$ cat config.mk
export PLATFORM = ihp-sg13g2
export DESIGN_NAME = lsu_bus_ctrl
export DESIGN_NICKNAME = d
export VERILOG_FILES = /design/src/rtl/lsu_bus_ctrl.sv
export SDC_FILE = /design/constraint.sdc
export NUM_CORES = 1
export LEC_CHECK = 0
export BUFFER_PORTS_ARGS = -buffer_cell sg13g2_buf_2
export CAP_MARGIN = 40
export CORE_AREA = 24 24 202 152
export CTS_BUF_LIST = sg13g2_buf_4 sg13g2_buf_8
export CTS_CLUSTER_DIAMETER = 50
export DETAILED_ROUTE_END_ITERATION = 10
export DIE_AREA = 0 0 226 176
export GPL_TIMING_DRIVEN = 0
export PLACE_DENSITY = 0.73
export SYNTH_ARGS = -nofsm -noshare
export SYNTH_HDL_FRONTEND = slang
export SYNTH_SLANG_ARGS = --single-unit
export TNS_END_PERCENT = 100
$ cat constraint.sdc
create_clock -name clk -period 0.91 [get_ports clk]
set_input_delay 0.0455 -clock clk [delete_from_list [all_inputs] [get_ports clk]]
set_output_delay 0.0455 -clock clk [all_outputs]
set_load 0.01 [all_outputs]
$ cat src/rtl/lsu_bus_ctrl.sv
// Load/store bus controller: single-outstanding req/ack data-bus access
// with core stall, read-word capture and access timeout.
module lsu_bus_ctrl #(
  parameter int REG_LEN = 32,
  parameter int TIMEOUT = 16
) (
  input  logic               clk,
  input  logic               rst,
  input  logic               mem_rd,
  input  logic               mem_wr,
  input  logic [31:0]        addr,
  input  logic [REG_LEN-1:0] wdata,
  input  logic [3:0]         be,
  output logic               stall,
  output logic [REG_LEN-1:0] rdata,
  output logic               err,
  output logic               bus_req,
  output logic               bus_we,
  output logic [31:0]        bus_addr,
  output logic [3:0]         bus_be,
  output logic [REG_LEN-1:0] bus_wdata,
  input  logic               bus_ack,
  input  logic [REG_LEN-1:0] bus_rdata
);

  typedef enum logic [1:0] {
    IDLE,
    REQ,
    DONE
  } state_t;

  state_t             state, state_d;
  logic [7:0]         cnt, cnt_d;
  logic               we_d, err_d;
  logic [31:0]        addr_d;
  logic [3:0]         be_d;
  logic [REG_LEN-1:0] wdata_d, rdata_d;

  localparam logic [7:0] CNT_LAST = 8'(TIMEOUT - 1);

  always_ff @(posedge clk) begin
    if (rst) begin
      state     <= IDLE;
      cnt       <= '0;
      bus_we    <= 1'b0;
      bus_addr  <= '0;
      bus_be    <= '0;
      bus_wdata <= '0;
      rdata     <= '0;
      err       <= 1'b0;
    end else begin
      state     <= state_d;
      cnt       <= cnt_d;
      bus_we    <= we_d;
      bus_addr  <= addr_d;
      bus_be    <= be_d;
      bus_wdata <= wdata_d;
      rdata     <= rdata_d;
      err       <= err_d;
    end
  end

  always_comb begin
    state_d = state;
    cnt_d   = cnt;
    we_d    = bus_we;
    addr_d  = bus_addr;
    be_d    = bus_be;
    wdata_d = bus_wdata;
    rdata_d = rdata;
    err_d   = 1'b0;
    unique case (state)
      IDLE: begin
        if (mem_wr || mem_rd) begin
          we_d    = mem_wr;
          addr_d  = {addr[31:2], 2'b00};
          be_d    = mem_wr ? be : 4'b1111;
          wdata_d = wdata;
          cnt_d   = '0;
          // An all-zero byte-enable store has nothing to put on the bus.
          state_d = (mem_wr && be == 4'b0000) ? DONE : REQ;
        end
      end
      REQ: begin
        if (bus_ack) begin
          if (!bus_we) rdata_d = bus_rdata;
          state_d = DONE;
        end else if (cnt == CNT_LAST) begin
          if (!bus_we) rdata_d = '0;
          err_d   = 1'b1;
          state_d = DONE;
        end else begin
          cnt_d = cnt + 8'd1;
        end
      end
      DONE: begin
        state_d = IDLE;
      end
      default: begin
        state_d = IDLE;
      end
    endcase
  end

  assign bus_req = (state == REQ);
  assign stall   = (mem_rd | mem_wr) & (state != DONE);

endmodule

Yosys cells after proc, flatten, opt, wreduce, memory -nomap -nowiden
Index checks and enable logic that the tools add are counted.
Word-level totals
  bits in registers: 110
  latch bits: 0
  RAM bits: 0
  ROM bits: 0
  input bits: 105
  output and inout bits: 104
  word-level logic and storage cells: 47
  memories kept: 0
Cells by class
  $add $sub $neg: 1
  multipliers: 0
  div/mod/pow operators: 0
  $lt $le $gt $ge: 0
  eq/ne operators: 9
  shift-type cells: 0
  multiplexer cells: 15
  bitwise operators: 3
  reduce and logical (&&, ||, !) cells: 11
Operator list (count)
  $mux W32: 4
  $mux W8: 3
  $pmux W8 S2: 1
  $ne A2 B2 Y1 const B: 6
  $add A8 B1 Y8 const B: 1
  $eq A8 B4 Y1 const B: 1
  $mux W2: 4
  $reduce_and A4 Y1: 2
  $logic_not A4 Y1: 1
  $mux W4: 1
  $pmux W2 S2: 1
  $reduce_and A2 Y1: 2
  $reduce_bool A2 Y1: 2
  $ne A3 B1 Y1 const B: 1
  $reduce_or A3 Y1: 1
  $eq A2 B1 Y1 const B: 1
  $logic_not A2 Y1: 1
  $and A1 B1 Y1: 1
  $logic_and A1 B1 Y1: 1
  $logic_or A1 B1 Y1: 1
  $mux W1: 1
  $not A1 Y1: 1
  $or A1 B1 Y1: 1

Depth between registers and ports, before layout
Gate-level depths: netlist of the first run.
  word-level depth: 5
  depth in mapped cells: 7
  depth with buffers taken out: 5

Least setup slack after synthesis of the first run
Ideal clock, no wire load.
  kind: register to register
  start: reg state[1]
  end: reg cnt[2]
  setup time: 122 ps
  arrival time: 875 ps
  required time: 788 ps
  setup slack: -86 ps
  cell stages (with the launch flop): 7
  buffers on the path: 1
  period minus slack after synthesis: 996 ps
  cell sequence: dfrbpq_1 > nand2b_2 > inv_2 > nand2_1 > buf_2 > nor3_1 > mux2_1
Between the ends
  longest elaborated chain between the ends: 3
  elaborated cells between the ends (all ways): 8
  classes of those cells: eq/ne: 4; mux: 1; reduce/logical: 3
RTL lines
  start: declaration: line 32  | state_t state, state_d;
  start signal: assignment: line 52  | state <= state_d;
  $eq A2 B1 Y1 (*)
  net bus_req: line 17  | output logic bus_req,
  $ne A2 B2 Y1 (no line) / $reduce_bool A2 Y1 (equally long branches)
  $reduce_and A4 Y1 (no line)
  end signal: assignment: line 53  | cnt <= cnt_d;
  end: declaration: line 33  | logic [7:0] cnt, cnt_d;
The timed path passes the listed nets; every way through them passes the cells marked *.
A chain may end at the register's enable or synchronous reset.

Worst setup path in the final report of the first run
  start: reg cnt[6]
  end: reg rdata[16]
Between the ends
  longest elaborated chain between the ends: 3
  elaborated cells between the ends (all ways): 4
  classes of those cells: eq/ne: 2; reduce/logical: 2
RTL lines
  $eq A8 B4 Y1 (*): line 88  | end else if (cnt == CNT_LAST) begin
  $ne A2 B2 Y1 (no line) / $reduce_bool A2 Y1 (equally long branches)
  $reduce_and A4 Y1 (no line) (*)
  end signal: assignment: line 58  | rdata <= rdata_d;
  end: declaration: line 15  | output logic [REG_LEN-1:0] rdata,
Every way passes the cells marked *; elsewhere a longest branch is shown, timed or not.

==> results of run 1 <==
==> cells by family after synthesis <==
family | after synthesis | share of synthesized area (%)
other | 2 | 0.167
buffers and inverters | 46 | 4.71
AOI/OAI and AO/OA | 115 | 13.5
DFF | 110 | 61.9
xor gates and xnor gates | 1 | 0.167
and+or+nand+nor | 202 | 18.8
muxes | 4 | 0.833
==> critical path, stage by stage, from the launching register on <==
cell	delay (ps)
dfrbpq_2	190
or4_1	220
o21ai_1	120
a21oi_2	170
buf_8	120
buf_16	70
a21o_1	110
==> power by group through the flow <==
stage	clock [uW]	sequential (uW)	combinational (uW)
floorplan	0	7180	538
global placement	0	7130	1180
detailed placement	0	7140	1250
CTS	2580	7080	2030
global route	2750	7100	2610
finish	2510	7080	2450
==> routing by layer <==
| layer | vias to the layer above | track usage (%) | wire, um | part of all wire, % |
|---|---|---|---|---|
| Metal1 | 2501 | - | - | - |
| Metal2 | 2130 | 21.9 | 15400 | 60 |
| Metal3 | 61 | 11.9 | 9910 | 39 |
| Metal4 | 0 | 0 | 313 | 1.2 |
| Metal5 | - | 0 | 0 | 0 |
==> final cells by class <==
cell class / count / area share [%]
Sequential cell: 110 / 35.4
Timing Repair Buffer: 345 / 28.7
Multi-Input combinational cell: 322 / 23.1
Tie cell: 112 / 5.33
Buffer: 30 / 4.27
Clock buffer: 17 / 2.63
Inverter: 13 / 0.499
Clock inverter: 2 / 0.0713
==> state kept, by name, summed over array words and instances, names as in the netlist <==
| register | count |
|---|---|
| cnt | 8 |
| rdata | 32 |
| err | 1 |
| state | 2 |
| bus_be | 4 |
| bus_we | 1 |
| bus_addr | 30 |
| bus_wdata | 32 |
==> layout by cell type, fill, tap and decap left out, types with 3 or more instances in the layout <==
cell type        n
buf_2          217
tiehi          110
dfrbpq_1       100
nand2_1         67
nand2_2         66
dlygate4sd3_1   62
a21oi_2         59
buf_8           47
buf_1           40
and2_1          38
a21o_1          33
buf_16          22
a21oi_1         15
inv_1           14
dfrbpq_2        10
o21ai_1          7
nand4_1          5
nor4_2           5
mux2_1           4
buf_4            4
nor2_2           3
nor2b_1          3
==> worst paths after layout <==
check | start | endpoint | slack, ps | cells after the start
setup / recovery | cnt[6] | rdata[16] | -210 | 6
hold / removal | be[0] | bus_be[0] | 30 | 3
setup reg to reg | cnt[6] | rdata[16] | -210 | 6
hold reg to reg | bus_be[1] | bus_be[1] | 290 | 2
==> cell usage after synthesis (2+ instances only) <==
master,count
nand2_1,133
nor2_1,5
buf_1,15
a21o_1,33
nor4_1,5
buf_4,4
nand4_1,5
dfrbpq_1,110
buf_8,3
or4_1,2
inv_1,12
a21oi_1,73
o21ai_1,7
mux2_1,4
buf_2,11
nand3_1,2
and2_1,38
or2_1,2
nor2b_1,3
nor3_1,3
==> per-stage QoR <==
step                hold WS (ps)  power [uW]
floorplan                    151        7720
global placement             216        8310
detailed placement           217        8390
CTS                         13.2       11700
global route                9.91       12500
finish                      28.6       12000
==> timing repair <==
item                                    4_1_cts  5_1_grt
gates resized for setup                     168      120
endpoints found under the setup margin      110      111
pin swaps                                    61       47
hold buffers                                 62        0
setup buffers                                42       21
endpoints found under the hold margin        62        0
==> impl_metrics.py, run 1 <==
metrics = {
    "run_status": {
        "outcome": "finished, violations left",
        "violations": "max-fanout violations, negative setup slack",
    },
    "place": {
        "gp_congestion": 0.566,
        "placedCellCount": 821,
        "place_worst_setup_slack_ps": -493,
        "io_buffers": 203,
        "place_hpwl_mm": 18.5,
        "placed_area_um2": 11600,
    },
    "clock_network": {
        "clk_pin_slew_worst_paths_ps": 30,
        "cts_max_level": 4,
        "cts_inserted_buffers": 17,
        "root_buffer": "buf_8",
        "cts_tree": "done",
        "cts_max_path_buffers": 2,
        "cts.sinks": 110,
        "clk_latency_ps": 230,
    },
    "sta": {
        "worst_pin_slew_ps": 283,
        "finalCritPeriodShare_pct": 123,
        "post-route-min-period_ps": 1120,
        "slew_headroom_pct": 88.7,
        "drv_slew": 0,
        "fin_ws_ps": -213,
        "rsz0062_at_grt": "true",
        "timing.fmax_mhz": 891,
        "tns_ps": -16860,
        "clock_skew_ps": 2.73,
        "drv_fanout": 1,
        "setup_viol": 106,
        "hold_viol": 0,
    },
    "min_path": {
        "min_path_type": "in2reg",
    },
    "global_route": {
        "grt_overflow": 0,
        "grt.total_usage_pct": 8.17,
        "grt_pass1_wl_mm": 36.3,
        "grt_pass1_vias": 4926,
        "antenna_found_initial": 0,
        "grt_max_degree": 17,
    },
    "worst_setup_path": {
        "crit_path_end_kind": "flip-flop",
        "cp.arrival_ps": 1230,
        "cp_max_fo": 8,
        "critical_path_class": "reg2reg",
        "critPathRequiredTime_ps": 1020,
        "startpoint_type": "flip-flop",
    },
    "logic_synthesis": {
        "synth_ff_type": "dfrbpq_1",
        "synth_area_leaders": "dfrbpq_1 62%, nand2_1 11%, a21oi_1 7.6%",
        "syn_avg_cell_area_um2": 18.1,
        "synth-seq-area-share_pct": 61.9,
        "synth.largest_area_cell": "dfrbpq_1",
        "netlist_area_um2": 8710,
        "synth.distinct_cells": 30,
        "syn-instance-count": 480,
        "synth_top_area_share_pct": 61.9,
        "ys_ff_latch": 110,
        "yosys_warnings": 1,
    },
    "routing": {
        "drt-total-wl_mm": 25.6,
        "ant_nets": 0,
        "route.detailed.drc": 0,
        "firstDrtPassIters": 4,
        "viasPerCell": 4.93,
        "drtIter0Drc": 242,
        "vias": 4692,
        "post_drt_wl_per_cell_um": 26.9,
    },
    "layout": {
        "multiInputGateArea_um2": 3520,
        "antennaDiodeCount": 0,
        "design_area_um2": 15300,
        "seqCellArea_um2": 5410,
        "nFillCells": 992,
        "drive_gt1_share_pct": 46.0,
        "syn_to_final_growth_pct": 75.2,
        "final_core_util_pct": 68.9,
        "final_cells": 951,
        "fin_nets": 1056,
    },
    "floorplan": {
        "num_rows": 33,
        "start_util_pct": 39.3,
        "fp.dieH_um": 176,
        "coreArea_um2": 22200,
        "num_io_pins": 209,
        "tap_cells": 0,
        "die_w_um": 226,
        "die-area_um2": 39800,
    },
    "job": {
        "cap_viol_max_count": 0,
    },
    "pwr": {
        "clock_power_share_pct": 20.9,
        "switchingPower_uw": 2280,
        "power.density_nw_per_um2": 789,
        "p_leak_uw": 0.581,
        "power_frac_comb_pct": 20.3,
        "seqPwrFrac_pct": 58.8,
        "p_int_uw": 9760,
        "peakVddDrop_mv": 17.9,
        "p_sw_share_pct": 18.9,
    },
}
No activity file was read; power rests on OpenSTA's default activity.
==> inputs of run 2 (changes only) <==
Settings changed: PLACE_DENSITY 0.73 to 0.7.
Clock period 0.91 ns to 1.04 ns, I/O delays scaled along.
==> run 2 against run 1 <==
Net effect: the flow still finishes with violations (max-fanout violations, negative setup slack); first-iteration DRC count fell by 7.9%; clock power down 12%; non-clock buffer count down 29; wire length down 3.6%; utilization shrank 7.3 points; sequential share of layout area grew 4.2 points; worst hold slack got worse by 6.4 ps; highest routed layer unchanged; clock skew rose by 2.0 ps; power down 18%.
==> impl_metrics.py, run 2 (synthesized netlist as in run 1, its figures left out) <==
metrics = {
    "layout": {
        "fin_nets": 1027,
        "design_area_um2": 13600,
        "nFillCells": 1094,
        "final_common_cell": "buf_2",
        "syn_to_final_growth_pct": 56.7,
        "final_cells": 922,
        "seqCellArea_um2": 5400,
        "reg.largest.list": "bus_wdata x32, rdata x32, bus_addr x30",
        "drive_gt1_share_pct": 31.6,
        "antennaDiodeCount": 0,
        "multiInputGateArea_um2": 3000,
        "mostFrequentLayoutCells": "219 x buf_2, 128 x nand2_1, 110 x tiehi, 102 x dfrbpq_1, 68 x a21oi_1",
        "final_core_util_pct": 61.6,
    },
    "clock_network": {
        "clk_latency_ps": 230,
        "cts_inserted_buffers": 17,
        "clk_pin_slew_worst_paths_ps": 30,
        "cts_max_level": 4,
        "cts.sinks": 110,
        "cts_tree": "done",
        "root_buffer": "buf_8",
        "cts_max_path_buffers": 2,
    },
    "global_route": {
        "grt_overflow": 0,
        "grt_pass1_vias": 4834,
        "grt_max_degree": 17,
        "antenna_found_initial": 0,
        "grt_pass1_wl_mm": 35.8,
        "grt.total_usage_pct": 8.02,
    },
    "place": {
        "placedCellCount": 821,
        "gp_congestion": 0.577,
        "place_hpwl_mm": 18.8,
        "io_buffers": 203,
        "placed_area_um2": 11600,
    },
    "floorplan": {
        "num_io_pins": 209,
        "coreArea_um2": 22200,
        "tap_cells": 0,
        "die-area_um2": 39800,
        "start_util_pct": 39.3,
        "die_w_um": 226,
        "fp.dieH_um": 176,
        "num_rows": 33,
    },
    "pwr": {
        "p_leak_uw": 0.646,
        "power.total_uw": 9890,
        "peakVddDrop_mv": 22.9,
        "power.density_nw_per_um2": 725,
    },
    "routing": {
        "wl_metal3_mm": 9.56,
        "drtIter0Drc": 223,
        "post_drt_wl_per_cell_um": 26.8,
        "firstDrtPassIters": 4,
        "drt-total-wl_mm": 24.7,
        "drt-metal2-wl_mm": 14.3,
        "wl_metal4_um": 806,
        "route.detailed.drc": 0,
        "ant_nets": 0,
        "vias": 4677,
        "viasPerCell": 5.07,
    },
    "sta": {
        "setup_viol": 34,
        "finalCritPeriodShare_pct": 110,
        "worst_pin_slew_ps": 225,
        "clock_skew_ps": 4.68,
        "drv_fanout": 1,
        "drv_slew": 0,
        "slew_headroom_pct": 91.0,
        "post-route-min-period_ps": 1140,
        "fin_ws_ps": -102,
        "hold_viol": 0,
        "timing.fmax_mhz": 876,
        "fin_hold_ws_ps": 22.2,
        "rsz0062_at_grt": "true",
    },
    "worst_setup_path": {
        "startpoint_type": "flip-flop",
        "critical_path_class": "reg2reg",
        "critPathRequiredTime_ps": 1150,
        "crit_path_end_kind": "flip-flop",
        "cp_max_fo": 8,
        "cp.arrival_ps": 1250,
    },
    "run_status": {
        "outcome": "finished, violations left",
        "violations": "max-fanout violations, negative setup slack",
    },
    "min_path": {
        "min_path_type": "in2reg",
    },
    "job": {
        "cap_viol_max_count": 0,
    },
}
-- run 2: cell types whose count changed in the layout (fill, tap and decap cells not counted), moves of 2 or more --
cell	previous run	this run
buf_2	217	219
a21oi_1	15	68
buf_8	47	34
dfrbpq_2	10	8
buf_16	22	5
dfrbpq_1	100	102
dlygate4sd3_1	62	60
nand2_2	66	5
a21oi_2	59	6
nand2_1	67	128
-- run 2: per-stage QoR --
stage / TNS [ps] / setup WS (ps)
floorplan: 0 / 43.6
global placement: -4600 / -124
detailed placement: -21610 / -384
CTS: -1840 / -86.6
global route: -3820 / -140
finish: -2110 / -102
-- run 2: what timing repair did --
| item | in CTS | in global routing |
|---|---|---|
| gates resized for setup | 46 | 41 |
| hold buffers | 60 | 0 |
| pin swaps | 16 | 25 |
| setup buffers | 15 | 8 |
| endpoints found under the hold margin | 60 | 0 |
| setup endpoints to repair | 105 | 100 |
-- run 2: worst max-delay path: stages, from the launching register on --
cell	delay, ps
dfrbpq_1	180
or4_1	220
o21ai_1	130
a21oi_2	170
buf_8	130
buf_16	70
a21o_1	120
-- run 2: cell type report --
| type | instances | share of cell area (%) |
|---|---|---|
| tie cells | 112 | 5.96 |
| clock inverters | 2 | 0.0798 |
| clock buffers | 17 | 2.94 |
| multi-input cells | 322 | 22.0 |
| plain buffers | 33 | 3.22 |
| inverters | 13 | 0.532 |
| flip-flops and latches | 110 | 39.6 |
| repair buffers | 313 | 25.7 |
-- run 2: per-layer routing --
layer | vias to the layer above | share of wire, % | GRT usage (%)
Metal1 | 2446 | - | -
Metal2 | 2123 | 58 | 21.6
Metal3 | 108 | 39 | 11.5
Metal4 | 0 | 3.3 | 0.155
Metal5 | - | 0 | 0
-- run 2: final timing paths --
check	start	end	slack [ps]	cells past startpoint
max	cnt[6]	rdata[19]	-100	6
min reg2reg	bus_be[1]	bus_be[1]	290	2
min	wdata[1]	bus_wdata[1]	20	3
max reg2reg	cnt[6]	rdata[19]	-100	6
-- run 2: power breakdown --
group	total (uW)	switching, uW	internal [uW]
Combinational	1480	700	776
Sequential	6200	101	6100
Clock	2220	1020	1200
Total	9890	1820	8070
==> inputs of run 3 (changes only) <==
Clock period 1.04 ns to 1.4 ns, I/O delays scaled along.
==> run 3 against run 2 <==
Net effect: the run ends with max-fanout violations unresolved; sequential power is 26% lower; global-route usage is 0.45 points lower; first-iteration DRC count decreased by 14%; highest routed layer unchanged; clock-buffer cell count did not move; critical endpoint is now cnt[2].
==> impl_metrics.py, run 3 (synthesized netlist as in run 1, its figures left out) <==
metrics = {
    "sta": {
        "worst_pin_slew_ps": 295,
        "drv_slew": 0,
        "finalCritPeriodShare_pct": 92.5,
        "post-route-min-period_ps": 1290,
        "rsz0062_at_grt": "false",
        "setup_viol": 0,
        "clock_skew_ps": 4.86,
        "slew_headroom_pct": 88.2,
        "timing.fmax_mhz": 772,
        "drv_fanout": 1,
        "hold_viol": 0,
    },
    "place": {
        "place_hpwl_mm": 18.8,
        "gp_congestion": 0.577,
        "placed_area_um2": 11600,
        "io_buffers": 203,
    },
    "min_path": {
        "worstHoldStart": "addr[30]",
        "whs_path_depth": 3,
        "min_path_type": "in2reg",
        "min_to": "bus_addr[30]",
    },
    "layout": {
        "final_common_cell": "buf_2",
        "antennaDiodeCount": 0,
        "syn_to_final_growth_pct": 45.6,
        "mostFrequentLayoutCells": "214 x buf_2, 133 x nand2_1, 110 x dfrbpq_1, 110 x tiehi, 73 x a21oi_1",
        "drive_gt1_share_pct": 27.6,
        "reg.largest.list": "bus_wdata x32, rdata x32, bus_addr x30",
        "design_area_um2": 12700,
        "nFillCells": 1194,
        "fin_nets": 990,
    },
    "clock_network": {
        "root_buffer": "buf_8",
        "cts.sinks": 110,
        "cts_tree": "done",
        "cts_inserted_buffers": 17,
        "cts_max_path_buffers": 2,
        "clk_latency_ps": 230,
        "cts_max_level": 4,
        "clk_pin_slew_worst_paths_ps": 30,
    },
    "routing": {
        "route.detailed.drc": 0,
        "firstDrtPassIters": 4,
        "vias": 4444,
        "viasPerCell": 5.02,
        "drtIter0Drc": 191,
        "ant_nets": 0,
        "post_drt_wl_per_cell_um": 26.4,
        "drt-total-wl_mm": 23.4,
    },
    "pwr": {
        "peakVddDrop_mv": 7.25,
        "p_leak_uw": 0.674,
        "power.density_nw_per_um2": 562,
        "power.total_uw": 7130,
    },
    "worst_setup_path": {
        "worstRegToRegCells": 7,
        "r2r_start": "state[1]",
        "startpoint_type": "flip-flop",
        "slowest_stage": "dfrbpq_1",
        "cp_slowest_stage_delay_ps": 210,
        "critPathRequiredTime_ps": 1510,
        "cp_max_fo": 8,
        "reg2reg_slack_ps": 110,
        "crit_chain": "nand2b_2 > inv_2 > nand2_1 > buf_2 > buf_1 > nor3_1 > mux2_1",
        "regToRegEndpoint": "cnt[2]",
        "crit_path_end_kind": "flip-flop",
        "critical_path_class": "reg2reg",
        "cp.arrival_ps": 1410,
    },
    "global_route": {
        "antenna_found_initial": 0,
        "grt_max_degree": 17,
        "grt_overflow": 0,
        "grt_pass1_wl_mm": 33.7,
        "grt_pass1_vias": 4653,
        "grt.total_usage_pct": 7.56,
    },
    "floorplan": {
        "num_io_pins": 209,
        "num_rows": 33,
        "die_w_um": 226,
        "die-area_um2": 39800,
        "coreArea_um2": 22200,
        "start_util_pct": 39.3,
        "fp.dieH_um": 176,
        "tap_cells": 0,
    },
    "run_status": {
        "violations": "max-fanout violations",
        "outcome": "finished, violations left",
    },
    "job": {
        "cap_viol_max_count": 0,
    },
}
[run 3: worst max path at each step]
stage,start,endpoint,cells after the start
floorplan,state[1],cnt[2],6
global route,state[1],cnt[2],7
finish,state[1],cnt[2],7
detailed placement,rst,rdata[11],7
CTS,cnt[1],rdata[6],6
global placement,state[1],rdata[31],5
[run 3: power by group]
group	internal, uW	switching [uW]
Combinational	412	473
Clock	891	753
Sequential	4530	73.6
Total	5830	1300
[run 3: through the flow]
step                setup TNS (ps)  util (%)  cells  hold WS [ps]  setup slack, ps
floorplan                        0         -    590           176              404
global placement                 0      51.2    793           241              236
detailed placement            -628      52.1    821           245            -41.8
CTS                              0      56.7    877         0.120             44.6
global route                     0      57.2    885         0.619             26.5
finish                           0      57.2    885          14.3              105
[run 3: metal layers]
layer | global-route usage, % | vias to the layer above | wire length (um)
Metal1 | - | 2369 | -
Metal2 | 20.0 | 1995 | 13400
Metal3 | 11.2 | 80 | 9320
Metal4 | 0 | 0 | 685
Metal5 | 0 | - | 0
[run 3: layout make-up]
class | instances | area (um2) | share of cell area, %
multi-input cells | 322 | 2900 | 22.9
clock buffers | 17 | 401 | 3.16
tie cells | 112 | 813 | 6.41
flip-flops and latches | 110 | 5390 | 42.5
inverters | 13 | 72.6 | 0.572
clock inverters | 2 | 10.9 | 0.0858
repair buffers | 276 | 2760 | 21.8
plain buffers | 33 | 337 | 2.66
[run 3: what timing repair did]
item | in CTS | in global routing
gates cloned | 0 | 0
setup buffers | 2 | 2
hold buffers | 35 | 6
pin swaps | 1 | 1
resized for setup | 0 | 1
setup endpoints to repair | 2 | 26
endpoints found under the hold margin | 35 | 6
[run 3: worst max-delay path, delay by kind of cell, from the launching register on]
family        cells  cell delay (ps)
simple gates      3              450
buf+inv           3              320
flops             1              210
mux               1              200
